## config.mk

```make
export PLATFORM = asap7
export DESIGN_NAME = bus_sequencer
export DESIGN_NICKNAME = d
export VERILOG_FILES = /design/src/rtl/bus_pkg.sv /design/src/rtl/dec3to8.sv /design/src/rtl/bus_sequencer.sv
export SDC_FILE = /design/constraint.sdc
export NUM_CORES = 1
export LEC_CHECK = 0
export BUFFER_PORTS_ARGS = -buffer_cell BUFx2_ASAP7_75t_R
export CAP_MARGIN = 20
export CORE_MARGIN = 3
export CORE_UTILIZATION = 54
export CORNER = BC
export CTS_BUF_LIST = BUFx2_ASAP7_75t_R BUFx4_ASAP7_75t_R BUFx8_ASAP7_75t_R
export CTS_CLUSTER_DIAMETER = 40
export DETAILED_ROUTE_END_ITERATION = 8
export PLACE_DENSITY = 0.85
export SYNTH_ARGS = -nofsm -noshare
export SYNTH_HDL_FRONTEND = slang
export SYNTH_HIERARCHICAL = 1
export SYNTH_MINIMUM_KEEP_SIZE = 0
export SYNTH_SLANG_ARGS = --single-unit
```

## constraint.sdc

```tcl
# times in ps, capacitances in fF
create_clock -name clock -period 365 [get_ports clock]
set_input_delay 18.25 -clock clock [delete_from_list [all_inputs] [get_ports clock]]
set_output_delay 18.25 -clock clock [all_outputs]
set_load 5 [all_outputs]
```

## src/rtl/bus_pkg.sv

```systemverilog
// Shared bus encoding for the processor datapath: opcodes, sequencer states,
// one-hot bus select constants and the control-word bundle.
package bus_pkg;

  localparam logic [2:0] OP_MV   = 3'b000;
  localparam logic [2:0] OP_MVI  = 3'b001;
  localparam logic [2:0] OP_ADD  = 3'b010;
  localparam logic [2:0] OP_SUB  = 3'b011;
  localparam logic [2:0] OP_LD   = 3'b100;
  localparam logic [2:0] OP_ST   = 3'b101;
  localparam logic [2:0] OP_MVNZ = 3'b110;
  localparam logic [2:0] OP_NOP  = 3'b111;

  typedef enum logic [1:0] {
    StIdle = 2'd0,
    StT1   = 2'd1,
    StT2   = 2'd2,
    StT3   = 2'd3
  } state_e;

  localparam logic [10:0] SEL_NONE = 11'b000_0000_0000;
  localparam logic [10:0] SEL_R7   = 11'b100_0000_0000;
  localparam logic [10:0] SEL_R6   = 11'b010_0000_0000;
  localparam logic [10:0] SEL_R5   = 11'b001_0000_0000;
  localparam logic [10:0] SEL_R4   = 11'b000_1000_0000;
  localparam logic [10:0] SEL_R3   = 11'b000_0100_0000;
  localparam logic [10:0] SEL_R2   = 11'b000_0010_0000;
  localparam logic [10:0] SEL_R1   = 11'b000_0001_0000;
  localparam logic [10:0] SEL_R0   = 11'b000_0000_1000;
  localparam logic [10:0] SEL_DIN  = 11'b000_0000_0100;
  localparam logic [10:0] SEL_G    = 11'b000_0000_0010;
  localparam logic [10:0] SEL_MEM  = 11'b000_0000_0001;

  typedef struct packed {
    logic [10:0] bus_sel;
    logic [7:0]  r_in;
    logic        a_in;
    logic        g_in;
    logic        addsub;
    logic        addr_in;
    logic        dout_in;
    logic        w_d;
    logic        done;
  } ctrl_t;

  // Register one-hot (R7..R0) placed onto the register field of bus_sel.
  function automatic logic [10:0] reg_sel(input logic [7:0] onehot);
    return {onehot, 3'b000};
  endfunction

endpackage

```

## src/rtl/dec3to8.sv

```systemverilog
// 3-bit binary to one-hot-8 decoder used for the Rx and Ry instruction fields.
module dec3to8 (
  input  logic [2:0] sel,
  output logic [7:0] onehot
);

  always_comb begin
    onehot      = '0;
    onehot[sel] = 1'b1;
  end

endmodule

```

## src/rtl/bus_sequencer.sv

```systemverilog
// Shared-bus control sequencer: latches a 9-bit instruction and steps it through T1..T3.
// Build option BUS_SEQ_MVNZ_EN enables opcode 110 as mvnz; otherwise it decodes as nop.
module bus_sequencer
  import bus_pkg::*;
(
  input  logic        clock,
  input  logic        reset,
  input  logic        run,
  input  logic [15:0] din,
  input  logic        g_nz,
  output logic [10:0] bus_sel,
  output logic [7:0]  r_in,
  output logic        a_in,
  output logic        g_in,
  output logic        addsub,
  output logic        addr_in,
  output logic        dout_in,
  output logic        w_d,
  output logic        done
);

  state_e     state_q;
  logic [8:0] ir_q;
  logic [2:0] opcode;
  logic [7:0] rx_oh;
  logic [7:0] ry_oh;
  ctrl_t      ctrl;

  assign opcode = ir_q[8:6];

  dec3to8 u_dec_rx (
    .sel    (ir_q[5:3]),
    .onehot (rx_oh)
  );

  dec3to8 u_dec_ry (
    .sel    (ir_q[2:0]),
    .onehot (ry_oh)
  );

  // The step that raises done always returns to IDLE; T3 is terminal for every opcode.
  always_ff @(posedge clock) begin
    if (reset) begin
      state_q <= StIdle;
      ir_q    <= '0;
    end else begin
      unique case (state_q)
        StIdle: begin
          if (run) begin
            ir_q    <= din[8:0];
            state_q <= StT1;
          end
        end
        StT1:    state_q <= ctrl.done ? StIdle : StT2;
        StT2:    state_q <= ctrl.done ? StIdle : StT3;
        StT3:    state_q <= StIdle;
        default: state_q <= StIdle;
      endcase
    end
  end

  always_comb begin
    ctrl = '0;
    unique case (state_q)
      StIdle: ;
      StT1: begin
        unique case (opcode)
          OP_MV: begin
            ctrl.bus_sel = reg_sel(ry_oh);
            ctrl.r_in    = rx_oh;
            ctrl.done    = 1'b1;
          end
          OP_MVI: begin
            ctrl.bus_sel = SEL_DIN;
            ctrl.r_in    = rx_oh;
            ctrl.done    = 1'b1;
          end
          OP_ADD, OP_SUB: begin
            ctrl.bus_sel = reg_sel(rx_oh);
            ctrl.a_in    = 1'b1;
          end
          OP_LD, OP_ST: begin
            ctrl.bus_sel = reg_sel(ry_oh);
            ctrl.addr_in = 1'b1;
          end
`ifdef BUS_SEQ_MVNZ_EN
          OP_MVNZ: begin
            ctrl.bus_sel = reg_sel(ry_oh);
            ctrl.r_in    = g_nz ? rx_oh : 8'h00;
            ctrl.done    = 1'b1;
          end
`endif
          default: ctrl.done = 1'b1;
        endcase
      end
      StT2: begin
        unique case (opcode)
          OP_ADD, OP_SUB: begin
            ctrl.bus_sel = reg_sel(ry_oh);
            ctrl.g_in    = 1'b1;
            ctrl.addsub  = opcode[0];
          end
          OP_ST: begin
            ctrl.bus_sel = reg_sel(rx_oh);
            ctrl.dout_in = 1'b1;
          end
          // ld waits here for the memory read; nothing else reaches T2.
          default: ;
        endcase
      end
      StT3: begin
        unique case (opcode)
          OP_ADD, OP_SUB: begin
            ctrl.bus_sel = SEL_G;
            ctrl.r_in    = rx_oh;
            ctrl.done    = 1'b1;
          end
          OP_LD: begin
            ctrl.bus_sel = SEL_MEM;
            ctrl.r_in    = rx_oh;
            ctrl.done    = 1'b1;
          end
          OP_ST: begin
            ctrl.w_d     = 1'b1;
            ctrl.done    = 1'b1;
          end
          default: ;
        endcase
      end
      default: ;
    endcase
  end

  assign bus_sel = ctrl.bus_sel;
  assign r_in    = ctrl.r_in;
  assign a_in    = ctrl.a_in;
  assign g_in    = ctrl.g_in;
  assign addsub  = ctrl.addsub;
  assign addr_in = ctrl.addr_in;
  assign dout_in = ctrl.dout_in;
  assign w_d     = ctrl.w_d;
  assign done    = ctrl.done;

  // Upper instruction bits carry the immediate only; g_nz matters only with mvnz built in.
`ifdef BUS_SEQ_MVNZ_EN
  logic unused_in;
  assign unused_in = ^din[15:9];
`else
  logic unused_in;
  assign unused_in = ^{din[15:9], g_nz};
`endif

endmodule

```

-- Word-level counts from Yosys, hierarchy flattened
Index checks and enable logic that the tools add are counted.
- bits in registers: 11
- input bits: 20
- word-level logic and storage cells: 51
- magnitude comparators: 4
- eq/ne operators: 9
- mux-type cells: 26
- reductions and logical operators: 10
- operator list (kind ; number):
    one-hot mux 11 bit (3 select lines) ; 2
    one-hot mux 11 bit (2 select lines) ; 1
    one-hot mux 10 bit (2 select lines) ; 1
    one-hot mux 8 bit (2 select lines) ; 1
    two-way mux 1 bit ; 11
    two-way mux 2 bit ; 5
    less-than comparator 3 x 4 -> 1 bit (second input constant) ; 2
    two-way mux 8 bit ; 1
    one-hot mux 2 bit (4 select lines) ; 1
    demux 1 bit (select 3 bit) ; 2
    == test 3 x 2 -> 1 bit (second input constant) ; 2
    == test 3 bit (second input constant) ; 2
    >= comparator 3 x 1 -> 1 bit (second input constant) ; 2
    OR reduction 2 bit ; 3
    == test 2 bit (second input constant) ; 2
    OR reduction 4 bit ; 1
    == test 3 x 1 -> 1 bit (second input constant) ; 1
    logical NOT 3 bit ; 1
    OR reduction 3 bit ; 1
    == test 2 x 1 -> 1 bit (second input constant) ; 1
    logical AND 1 bit ; 2
    logical NOT 2 bit ; 1
    inequality test 2 bit (second input constant) ; 1
    one-hot mux 1 bit (2 select lines) ; 1
    AND reduction 2 bit ; 1

-- Depth between registers and ports, before layout
Gate-level depths: netlist of run 1.
- word-level depth: 6
- gate-level depth with buffers: 7
- gate-level depth less buffers: 4

-- Cells and area by module
The synthesis of run 1 kept the hierarchy.
- by module, submodules not included (module ; instances ; cells an instance ; area an instance (sq um) ; seq. area each (sq um)):
    bus_sequencer ; 1 ; 93 ; 11.402 ; 3.208
    dec3to8 ; 2 ; 12 ; 1.137 ; 0.000

-- Worst setup path after synthesis of run 1
No wires, ideal clock.
- path type: register to output
- start: register ir_q[8]
- end: output port bus_sel[10]
- data arrival time: 148.1 ps
- required time: 346.8 ps
- setup slack: 198.6 ps
- cell stages (with the launch flop): 6
- cell sequence: DFFHQNx1 BUFx6f NOR2x1 AND4x2 OR2x6 AO22x2
- longest elaborated chain between the ends: 4
- elaborated cells between the ends (all ways): 11
- classes of those cells: eq/ne (5); mux (3); reduce/logical (3)
- ends and longest elaborated chain (element ; line ; text):
    start: declaration ; bus_sequencer.sv:23 ; logic [8:0] ir_q;
    start signal: assignment ; bus_sequencer.sv:50 ; ir_q <= din[8:0];
    == test 3 bit (tied with other cells) ; bus_sequencer.sv:67, bus_sequencer.sv:97 ;
    OR reduction 3 bit (no source line) or OR reduction 2 bit (tied branches) ; - ;
    one-hot mux 11 bit (3 select lines) or one-hot mux 11 bit (2 select lines) (tied branches) ; bus_sequencer.sv:67, bus_sequencer.sv:97 ;
    one-hot mux 11 bit (3 select lines) * ; bus_sequencer.sv:64 ; unique case (state_q)
    end: declaration ; bus_sequencer.sv:11 ; output logic [10:0] bus_sel,
Every way passes the cells marked *; elsewhere a longest branch is shown, timed or not.

-- Final worst setup path of run 1
- start: register state_q[1]
- end: output port r_in[5]
- longest elaborated chain between the ends: 2
- elaborated cells between the ends (all ways): 3
- classes of those cells: eq/ne (2); mux (1)
- ends and longest elaborated chain (element ; line ; text):
    start: declaration ; bus_sequencer.sv:22 ; state_e state_q;
    start signal: assignment ; bus_sequencer.sv:44 ; state_q <= StIdle;
    start signal: assignment ; bus_sequencer.sv:51 ; state_q <= StT1;
    start signal: assignment ; bus_sequencer.sv:54 ; StT1: state_q <= ctrl.done ? StIdle : StT2;
    == test 2 bit or == test 2 x 1 -> 1 bit (tied branches) ; bus_sequencer.sv:64 ;
    one-hot mux 8 bit (2 select lines) * ; bus_sequencer.sv:64 ;
    end: declaration ; bus_sequencer.sv:12 ; output logic [7:0] r_in,
Marked as above.

==> impl.org, run 1 <==
** Cells and area
- Area taken by multi-input logic gates :: 8.25 um2
- In the final layout, the share of cells above drive strength 1 is 0.682.
- Layout Area Growth over Synthesis :: 22.1%
- Number of inserted filler cells in the final layout :: 129
- Antenna diode count :: 0
- Across the whole layout, storage elements account for 3.21 um2.
- Count of non-filler cells in the finished layout :: 185
- For this run, the post-layout net count is 172.

** Placement
- Half-perimeter wire length of the detailed placement result :: 289 um
- The congestion estimate from routability-driven global placement came to 0.469.
- After detailed placement, the design holds a cell count of 181.
- Buffers placed on the I/O ports in this run total 37.

** Synthesis
- Of the total synthesized cell area, the portion taken by AND, OR, NAND and NOR gates is 0.374.
- By area the synthesized netlist is led by DFFHQNx1_ASAP7_75t_R (23%), OA211x2_ASAP7_75t_R (9.4%), AO22x2_ASAP7_75t_R (8.5%), AND2x2_ASAP7_75t_R (7.7%), AND3x2_ASAP7_75t_R (7.5%).
- Compound-cell area share of the yosys netlist :: 0.206
- Yosys warning total :: 34
- Netlist area before placement :: 13.7 um2
- Dividing the synthesized area by the synthesized cell count gives 0.117 um2.
- In this run, distinct cell masters in the synthesized netlist total 29.
- After synthesis, the largest family of logic cells by area is simple AND/OR/NAND/NOR gates.
- Number of instances in the synthesized netlist :: 117
- The share of synthesized area in the top cell type comes to 0.235.
- Of the total synthesized cell area, the portion taken by XOR and XNOR cells is 0.0235.
- Of the total synthesized cell area, the portion taken by full adders, half adders and majority gates is 0.
- Synthesis inferred 11 register bits.
- Of the synthesized area, sequential elements account for 0.235.
- In the synthesized netlist the async set-or-reset flop fraction comes to 0.
- The commonest cells after synthesis are AND2x2_ASAP7_75t_R (12), INVx1_ASAP7_75t_R (12), DFFHQNx1_ASAP7_75t_R (11), OA211x2_ASAP7_75t_R (11).
- Flip-flop cell with the highest count after synthesis :: DFFHQNx1_ASAP7_75t_R
- Library cell occupying the most area in the post-synthesis netlist :: DFFHQNx1_ASAP7_75t_R
- Synthesized netlist net count :: 137

** Clocking
- Hold-fix buffers, CTS :: 0
- CTS-repair resized insts :: 0
- The clock net in this run drives a total of 11 sinks.
- Clock tree from TritonCTS :: done
- Clock tree synthesis inserted a total of 3 buffers.
- Number of buffers added for setup after CTS :: 0
- Clock latency on the worst-skew pair, taken at its later pin, is 30 ps.
- Clock tree synthesis selected as its root buffer the cell BUFx2_ASAP7_75t_R.
- Clock buffer depth :: 2
- After clock tree synthesis, the clock-pin slew on the worst setup and hold paths is 17 ps.
- H-Tree Level Count :: 1

** Power
- Of the total power, the share spent switching nets is 0.367.
- The internal power of the cells totals 86.3 uW.
- The worst-case IR drop observed on VDD is 2340 uV.
- The design draws 136 uW.
- Pwr per Cell Area :: 8170 nW/um2
- Summed over all nets, the switching power comes to 50.0 uW.
- Fraction of power consumed by the clock network :: 0.211
- Of the total power, registers draw 0.420.
- The analysis attributes to cell leakage a power of 0.0114 uW.
- Of the total power, combinational logic draws 0.369.

** Timing
- The total count of max-transition violations in the final report was 0.
- Maximum clock skew at final layout :: 1.49 ps
- Final-report setup violation count :: 0
- Final Hold Violating Endpoints :: 0
- In the finished design, the share of the clock period the worst path needs comes to 0.625.
- Static timing analysis puts the maximum clock frequency at 4.39 GHz.
- The smallest clock period supported by the final layout is computed as 228 ps.
- For the pin with the worst max-slew slack, the measured transition is 108 ps.
- Post-route setup TNS :: 0 ps
- Headroom to the max-slew limit came out at 0.663.
- Setup repair after global routing left no endpoint under its margin.

** Setup path
- For the worst setup path, the data required time is 347 ps.
- Worst Path Arrival :: 210 ps
- Crit end category :: primary output
- The worst setup path is of the reg -> out kind.
- Startpoint kind of the worst setup timing path :: register
- Critical path fanouts, max :: 10

** Detailed routing
- The final layout contains routed wiring with a total length of 342 um.
- Detail-routed net length per standard cell :: 1.85 um
- For this run, the detailed router's first-pass iteration total came to 2.
- Vias per std cell :: 5.96
- Count of unresolved DRC violations after routing :: 0
- After the first detailed-routing iteration, the DRC count stood at 38.
- The routed layout has 1102 vias.
- Remaining number of nets flagged by the antenna check after routing :: 0

** Die
- Number of top-level design ports :: 46
- Starting density of the core :: 0.600
- Core area :: 22.8 um2
- Die X-Extent :: 11.0 um
- The floorplan has 17 rows.
- The die covers 122 um2.
- Die extent in y :: 11.0 um

** Global route
- Entering global routing, the biggest net connects 19 pins.
- All-Layer GR Usage :: 0.0327
- The total overflow left after global routing is 0.
- GRT M4 Usage :: 0.0276
- The global routing stage identified its most utilized layer as M3.
- Vias in the first global route :: 1008
- For this run, global-route usage on M3 was measured as 0.0600.
- M2 demand-to-capacity share in global routing :: 0.0540
- First-pass GRT wire length :: 505 um

** Run status
- Result of the run :: completed

** Worst hold path
- Hold WC Path Type :: in -> reg

** Run
- Max-cap violation count :: 0
-- layout by cell type, fill, tap and decap left out, types with 2 or more instances in the layout --
cell | Yosys | routed
AND4x2_ASAP7_75t_R | 3 | 3
NOR2x1_ASAP7_75t_R | 2 | 2
AND3x4_ASAP7_75t_R | 2 | 2
INVx1_ASAP7_75t_R | 12 | 12
INVx2_ASAP7_75t_R | 7 | 8
AND3x1_ASAP7_75t_R | 4 | 4
DFFHQNx1_ASAP7_75t_R | 11 | 11
NAND2x1_ASAP7_75t_R | 10 | 10
AND2x2_ASAP7_75t_R | 12 | 12
AND3x2_ASAP7_75t_R | 10 | 10
OA211x2_ASAP7_75t_R | 11 | 11
OR3x1_ASAP7_75t_R | 3 | 3
AO22x2_ASAP7_75t_R | 8 | 8
AO21x1_ASAP7_75t_R | 3 | 3
BUFx2_ASAP7_75t_R | 1 | 40
INVx3_ASAP7_75t_R | 2 | 2
-- path summary, 6_finish.rpt --
check / cells past startpoint / slack, ps / to / from
min reg2reg: 2 / 57 / ir_q[3] / ir_q[3]
min: 2 / 7 / ir_q[3] / din[3]
max: 5 / 137 / r_in[5] / state_q[1]
max reg2reg: 4 / 174 / ir_q[4] / state_q[1]
-- cells by family after synthesis --
family | after synthesis
DFF | 11
xor gates and xnor gates | 2
AOI/OAI and AO/OA | 23
and+or+nand+nor | 51
buffers and inverters | 30
-- state kept, by name (all words and copies together) (netlist names) --
signal	flops
state_q	2
ir_q	9
-- critical path, stage by stage, from the launching register on --
cell and delay (ps):
DFFHQNx1_ASAP7_75t_R 67, NOR2x1_ASAP7_75t_R 23, AO21x1_ASAP7_75t_R 18, OA211x2_ASAP7_75t_R 30
AND2x2_ASAP7_75t_R 18, BUFx2_ASAP7_75t_R 19
-- power by group through the flow --
stage	combinational (uW)	sequential (uW)	clock, uW
floorplan	50.0	55.5	0
global placement	49.5	58.7	0
detailed placement	50.2	58.8	0
CTS	50.4	57.3	29.1
global route	52.2	57.6	30.9
finish	50.3	57.3	28.8
-- routing by layer --
layer | vias up | routed length, um
M7 | - | 0
M6 | 0 | 0
M5 | 0 | 28
M4 | 23 | 46
M3 | 64 | 151
M2 | 550 | 115
M1 | 465 | -
-- metrics by stage --
stage	hold slack [ps]	cell area, um2	worst slack [ps]	util
floorplan	29.0	13.7	199	-
global placement	40.7	16.4	175	0.720
detailed placement	40.8	16.4	173	0.720
CTS	5.92	16.7	137	0.732
global route	4.44	16.7	131	0.732
finish	6.52	16.7	137	0.732
-- area by class of cell --
class	instances	area share
multi-input cells	76	0.494
flip-flops and latches	11	0.192
repair buffers	37	0.162
inverters	23	0.0760
well taps	34	0.0594
clock buffers	3	0.0131
clock inverters	1	0.00349
(Power assumes the default switching activity.)
==> run 2, diff against run 1 <==
--- a/config.mk
+++ b/config.mk
@@ -8,12 +8,12 @@
 export BUFFER_PORTS_ARGS = -buffer_cell BUFx2_ASAP7_75t_R
 export CAP_MARGIN = 20
 export CORE_MARGIN = 3
-export CORE_UTILIZATION = 54
+export CORE_UTILIZATION = 50
 export CORNER = BC
 export CTS_BUF_LIST = BUFx2_ASAP7_75t_R BUFx4_ASAP7_75t_R BUFx8_ASAP7_75t_R
 export CTS_CLUSTER_DIAMETER = 40
 export DETAILED_ROUTE_END_ITERATION = 8
-export PLACE_DENSITY = 0.85
+export PLACE_DENSITY = 0.8
 export SYNTH_ARGS = -nofsm -noshare
 export SYNTH_HDL_FRONTEND = slang
 export SYNTH_HIERARCHICAL = 1
==> constraint.sdc (replaced) <==
# times in ps, capacitances in fF
create_clock -name clock -period 215 [get_ports clock]
set_input_delay 10.75 -clock clock [delete_from_list [all_inputs] [get_ports clock]]
set_output_delay 10.75 -clock clock [all_outputs]
set_load 5 [all_outputs]
==> run 2 against run 1 <==
Routed wire length increased by 0.29%. Largest power group unchanged. Sequential share of layout area down 0.94 points. Critical endpoint is now bus_sel[6]. Setup slack got worse by 130 ps. Combinational power is 82% higher. Die area increased by 3.6%. Final cell count rose by 7.6%. Via count up 4.6%. Clock power rose by 74%.
==> impl.org, run 2 (synthesis results as in run 1) <==
** Run status
- Result of the run :: completed

** Die
- The initial utilization of the core area, before any placement, comes to 0.543.
- The die covers 126 um2.
- Number of top-level design ports :: 46
- Core area :: 25.2 um2
- From left edge to right edge, the die measures 11.2 um.
- In this run the core area contains 18 standard-cell rows.
- Die extent in y :: 11.2 um

** Setup path
- STA classifies the critical path endpoint as a primary output.
- Among all stages on the critical path, the largest delay is contributed by DFFHQNx1_ASAP7_75t_R.
- Startpoint kind of the worst setup timing path :: register
- STA puts the critical path data required time at 204 ps.
- Cells along the critical path :: INVx2 -> AND4x2 -> AO21x2 -> AO22x2 -> BUFx2
- For the worst flop-to-flop path, the logic depth is 5.
- The critical path is of the reg -> out type.
- Critical path fanouts, max :: 9
- Slowest stage delay, CP :: 59 ps
- Worst Path Arrival :: 198 ps

** Cells and area
- Number of inserted filler cells in the final layout :: 156
- Antenna diode count :: 0
- Count of non-filler cells in the finished layout :: 199
- The largest registers in the layout are ir_q x9, state_q x2.
- Top library cells by usage in the layout, fill and taps aside :: BUFx2_ASAP7_75t_R (50), INVx1_ASAP7_75t_R (12), AND2x2_ASAP7_75t_R (12)
- Most common library cell in the layout ignoring fill and taps :: BUFx2_ASAP7_75t_R
- From synthesis to final layout, the design area changed by 29.5%.
- Post-layout net count :: 184
- Register with the most flip-flops :: ir_q
- Of the cells placed in the final design, the portion with a size suffix greater than 1 is 0.718.
- The register with the most flip-flops in the layout has 9 of them.

** Clocking
- Clock tree from TritonCTS :: done
- Clock-pin slew was measured on the worst setup and hold paths at 15 ps.
- The root buffer cell chosen for the clock tree is BUFx2_ASAP7_75t_R.
- Clock insertion delay at the later pin of the skew report :: 30 ps
- TritonCTS Sinks :: 11
- Total clock buffers created by CTS :: 3
- H-Tree Level Count :: 1
- In this run the deepest clock path goes through 2 buffers.

** Power
- Pwr per Cell Area :: 13400 nW/um2
- Pint :: 155 uW
- Switching Fraction :: 0.347
- Fraction of power consumed by the clock network :: 0.210
- Part of the total power dissipated in sequential elements :: 0.406
- Total net switching power :: 82.6 uW
- Summing internal, switching and leakage power gives 238 uW.
- VDD sags by at most 4060 uV.
- Combinational Power Share :: 0.384
- Summed over all cells, the static leakage comes to 0.0122 uW.

** Timing
- Clock skew on the completed layout was measured at 1.78 ps.
- Slew at the pin with the worst max-slew slack :: 57.8 ps
- Setup violations remaining at the end of the flow were counted as 0.
- Final critical path time including I/O delays and setup :: 208 ps
- Max Freq :: 4.80 GHz
- Fin. max-slew vios :: 0
- The total count of hold-check failures in the final report was 0.
- Slew headroom :: 0.820
- Part of the cycle the worst path needs :: 0.970

** Placement
- Routability-driven placement finished with a final weighted congestion of 0.476.
- Port Buf Inserts :: 37
- Once placement completed, the tool counted placed cells totaling 185.
- Once detailed placement completed, the half-perimeter wirelength came to 283 um.

** Detailed routing
- The detail route stage leaves a number of antenna-violating nets equal to 0.
- Initial drt markers :: 13
- Detailed routing inserted a total of 1153 vias.
- For this run, design rule violations remaining after detail routing come to 0.
- Detail-routed net length per standard cell :: 1.72 um
- DRT Wirelength :: 343 um
- The first detailed-routing pass took 2 iterations.
- Vias per std cell :: 5.79

** Global route
- All-Layer GR Usage :: 0.0318
- Overflow left after global routing :: 0
- Vias in the first global route :: 1070
- Maximum number of pins on one net before global-route repair :: 19
- First-pass GRT wire length :: 516 um

** Worst hold path
- The min-delay analysis places its worst path in the category in -> reg.
- Along the worst hold path, the cell count comes to 2.

** Run
- Max-cap violations in this run came to 0.
-- run 2: cell count changes in the layout (fill, tap and decap cells not counted), sizes merged --
| cell | change |
|---|---|
| INV | -1 |
| BUF | +13 |
-- run 2: per-stage QoR --
step	utilization	instance area (um2)	worst slack, ps	hold slack, ps	TNS, ps
final	0.703	17.7	6.51	1.79	0
after CTS	0.682	17.2	1.04	0.0232	0
after global routing	0.703	17.7	-0.129	1.49	-0.129
after floorplan	-	13.7	53.8	21.5	0
after global placement	0.661	16.7	32.3	33.2	0
after detailed placement	0.661	16.7	29.8	33.3	0
-- run 2: layer usage --
layer | wire (um) | vias to the layer above | track usage | part of all wire
M1 | - | 489 | - | -
M2 | 128 | 579 | 0.0606 | 0.37
M3 | 143 | 65 | 0.0551 | 0.42
M4 | 43 | 20 | 0.0239 | 0.13
M5 | 27 | 0 | 0.0177 | 0.079
M6 | 0 | 0 | 0 | 0
M7 | 0 | - | 0 | 0
-- run 2: power groups by stage --
| stage | registers [uW] | clock network [uW] | logic [uW] |
|---|---|---|---|
| 2_1_floorplan | 94.2 | 0 | 84.9 |
| 3_3_place_gp | 99.2 | 0 | 85.6 |
| 3_5_place_dp | 99.4 | 0 | 86.6 |
| 4_1_cts | 97.1 | 50.6 | 87.9 |
| 5_1_grt | 97.3 | 52.9 | 95.6 |
| 6_report | 96.8 | 50.0 | 91.4 |
-- run 2: worst paths after layout --
kind	from	endpoint	slack [ps]
min reg2reg	ir_q[0]	ir_q[0]	57
min	run	state_q[0]	2
max reg2reg	state_q[0]	ir_q[3]	51
max	ir_q[7]	bus_sel[6]	7
-- run 2: worst max-delay path: cells and delay by family (launching register included) --
family          cells  cell delay [ps]
compound gates      2               41
buf+inv             2               35
flops               1               59
simple gates        1               30
-- run 2: repair_timing --
item	in CTS	in global routing
endpoints found under the hold margin	3	6
hold buffers	3	6
setup buffers	0	1
endpoints found under the setup margin	8	9
pin swaps	0	0
gates resized for setup	1	1
-- run 2: final cells by class --
| class | instances | area, um2 | share of cell area |
|---|---|---|---|
| multi-input combinational | 76 | 8.25 | 0.466 |
| inverter | 23 | 1.27 | 0.0716 |
| clock buffer | 4 | 0.292 | 0.0165 |
| tap | 36 | 1.05 | 0.0593 |
| timing repair buffer | 49 | 3.62 | 0.204 |
| sequential | 11 | 3.24 | 0.183 |
==> run 3, diff against run 2 <==
--- a/config.mk
+++ b/config.mk
@@ -14,6 +14,7 @@
 export CTS_CLUSTER_DIAMETER = 40
 export DETAILED_ROUTE_END_ITERATION = 8
 export PLACE_DENSITY = 0.8
+export RECOVER_POWER = 25
 export SYNTH_ARGS = -nofsm -noshare
 export SYNTH_HDL_FRONTEND = slang
 export SYNTH_HIERARCHICAL = 1
==> run 3 against run 2 <==
Non-clock buffer count did not move. Design area barely moved. Die area did not move. Sequential cell count did not move. Clock power barely moved. Routed wire length did not move. Power barely moved. Sequential share of layout area barely moved. Global-route usage did not move. Clock skew did not move. First-iteration DRC count did not move.
==> impl.org, run 3 (synthesis results as in run 1) <==
** Detailed routing
- After the first detailed-routing iteration, the DRC count stood at 13.
- For this run, design rule violations remaining after detail routing come to 0.
- Detailed routing inserted a total of 1153 vias.
- In this run the remaining antenna-violating nets after routing total 0.
- The first detailed-routing pass took 2 iterations.
- Using the TritonRoute via totals, the vias-per-cell ratio works out to 5.79.
- Dividing the detail-routed wire length by the instance count gives 1.72 um.
- DRT Wirelength :: 343 um

** Timing
- Final Worst Setup Slack :: 6.51 ps
- Dividing the final minimum period by the clock period gives 0.970.
- Final Hold Violating Endpoints :: 0
- Setup violations remaining at the end of the flow were counted as 0.
- Maximum clock skew at final layout :: 1.78 ps
- Fin. max-slew vios :: 0
- At the pin with the least slew margin, the transition time is 57.8 ps.
- Final critical path time including I/O delays and setup :: 208 ps
- Based on the critical path, the design can be clocked at up to 4.80 GHz.
- Headroom to the max-slew limit came out at 0.820.

** Placement
- Half-perimeter wire length of the detailed placement result :: 283 um
- Timing analysis after detailed placement gives a worst setup slack of 29.8 ps.
- Gpl congestion :: 0.476
- The placed instances occupy a cell area of 16.7 um2.
- Port Buf Inserts :: 37
- Instance count after placement with tap cells included :: 185

** Setup path
- In this run the critical register-to-register path is launched from state_q[0].
- Along the worst path, the maximum fanout reaches 9.
- Cells along the critical path :: INVx2 -> AND4x2 -> AO21x2 -> AO22x2 -> BUFx2
- Startpoint kind of the worst setup timing path :: register
- STA puts the critical path data arrival time at 198 ps.
- Cell at the slowest stage of the critical path :: DFFHQNx1_ASAP7_75t_R
- At the worst endpoint, the required time is 204 ps.
- Crit end category :: primary output
- For this run, the slowest stage of the critical path takes 59 ps.
- The number of cells on the worst reg-to-reg path is 5.
- Crit Path Class :: reg -> out
- The setup check on the worst reg-to-reg path leaves a slack of 42 ps.
- R2R Path End :: ir_q[3]

** Worst hold path
- Hold WC Path Type :: in -> reg
- End point of the worst hold path :: state_q[0]
- Worst Hold Path Cells :: 2
- The worst hold path begins at run.

** Clocking
- Clock root buffer master :: BUFx2_ASAP7_75t_R
- Total clock buffers created by CTS :: 3
- CTS saw 11 sinks.
- In this run the number of H-tree levels came out at 1.
- Clock-pin slew was measured on the worst setup and hold paths at 15 ps.
- At the later pin of the worst-skew pair, clock insertion delay measures 30 ps.
- Clock tree from TritonCTS :: done
- In this run the deepest clock path goes through 2 buffers.

** Cells and area
- Post-layout net count :: 184
- In the final layout, flip-flops and latches occupy 3.24 um2.
- Count of non-filler cells in the finished layout :: 199
- Most common library cell in the layout ignoring fill and taps :: BUFx2_ASAP7_75t_R
- Regs by FF count :: ir_q x9, state_q x2
- Post-layout util :: 0.703
- From synthesis to final layout, the design area changed by 29.4%.
- Top library cells by usage in the layout, fill and taps aside :: BUFx2_ASAP7_75t_R (51), INVx1_ASAP7_75t_R (12), AND2x2_ASAP7_75t_R (12)
- Register with the most flip-flops :: ir_q
- Number of inserted filler cells in the final layout :: 157
- Area taken by multi-input logic gates :: 8.25 um2
- Number of flip-flops under the largest register name :: 9
- Post-route cell area :: 17.7 um2
- In the final layout, the share of cells above drive strength 1 is 0.718.
- The repair_antennas step left the layout with diodes totalling 0.

** Die
- Die X-Extent :: 11.2 um
- In this run the count of I/O pins placed on the die edge is 46.
- Area of the die :: 126 um2
- The core region is 25.2 um2.
- In this run the vertical extent of the chip is 11.2 um.
- Starting density of the core :: 0.543
- Number of rows created at floorplan :: 18

** Global route
- GRT M4 Usage :: 0.0239
- M3 GRT Util :: 0.0551
- Overflow left after global routing :: 0
- Entering global routing, the biggest net connects 19 pins.
- First-pass GRT wire length :: 516 um
- Vias in the first global route :: 1070
- In the global route stage, M2 resource usage came out at 0.0606.
- For this run, the total global-route usage over all layers was measured as 0.0318.
- GR peak layer :: M2

** Power
- IR analysis of the VDD net gives a maximum drop of 4070 uV.
- The analysis attributes to cell leakage a power of 0.0122 uW.
- Of the total power, registers draw 0.407.
- In this run the power density over the cells is 13400 nW/um2.
- Of the total power, the share spent switching nets is 0.347.
- Fraction of power consumed by the clock network :: 0.210
- For this design the total switching power over the nets is 82.6 uW.
- The share of total power dissipated in combinational logic is 0.383.
- Pint :: 155 uW

** Run
- The tool flagged a number of max-cap violations equal to 0.

** Run status
- Result of the run :: completed
[run 3: cell count changes in the layout (fill, tap and decap cells not counted)]
cell and change:
BUFx2_ASAP7_75t_R +1, BUFx3_ASAP7_75t_R -1
[run 3: worst max path at each step]
stage	start	to	slack, ps	cells past startpoint
3_3_place_gp	state_q[1]	r_in[7]	32	5
4_1_cts	ir_q[8]	bus_sel[6]	1	5
5_1_grt	ir_q[7]	bus_sel[6]	-0.1	5
3_5_place_dp	state_q[1]	r_in[5]	30	5
2_1_floorplan	state_q[0]	ir_q[4]	54	6
6_report	ir_q[7]	bus_sel[6]	7	5
[run 3: timing repair]
item | in CTS | in global routing
setup buffers | 0 | 1
hold buffers | 3 | 6
gates resized for setup | 1 | 1
setup endpoints to repair | 8 | 9
endpoints found under the hold margin | 3 | 6
[run 3: cell type report]
class                           instances  area share
Clock buffer                            4      0.0165
Sequential cell                        11       0.183
Multi-Input combinational cell         76       0.466
Timing Repair Buffer                   49       0.203
Tap cell                               36      0.0593
Inverter                               23      0.0717
[run 3: power groups by stage]
| stage | clock (uW) | combinational [uW] | sequential [uW] |
|---|---|---|---|
| 2_1_floorplan | 0 | 84.9 | 94.2 |
| 6_report | 50.0 | 91.2 | 96.8 |
| 5_1_grt | 52.9 | 95.4 | 97.3 |
| 4_1_cts | 50.6 | 87.9 | 97.1 |
| 3_5_place_dp | 0 | 86.6 | 99.4 |
| 3_3_place_gp | 0 | 85.6 | 99.2 |
[run 3: per-stage QoR]
stage / TNS [ps] / total power [uW] / hold slack (ps)
CTS: 0 / 236 / 0.0232
detailed placement: 0 / 186 / 33.3
finish: 0 / 238 / 1.79
global placement: 0 / 185 / 33.2
global route: -0.129 / 246 / 1.49
floorplan: 0 / 179 / 21.5
[run 3: layer usage]
layer	vias to the layer above	wire, um
M1	489	-
M2	579	128
M3	65	143
M4	20	43
M5	0	27
M6	0	0
M7	-	0
[run 3: critical path: cells and delay by family, from the launching register on]
family | cells | cell delay [ps]
flip-flops | 1 | 59
AO/OA/AOI/OAI | 2 | 41
buffers and inverters | 2 | 35
AND/OR/NAND/NOR | 1 | 30
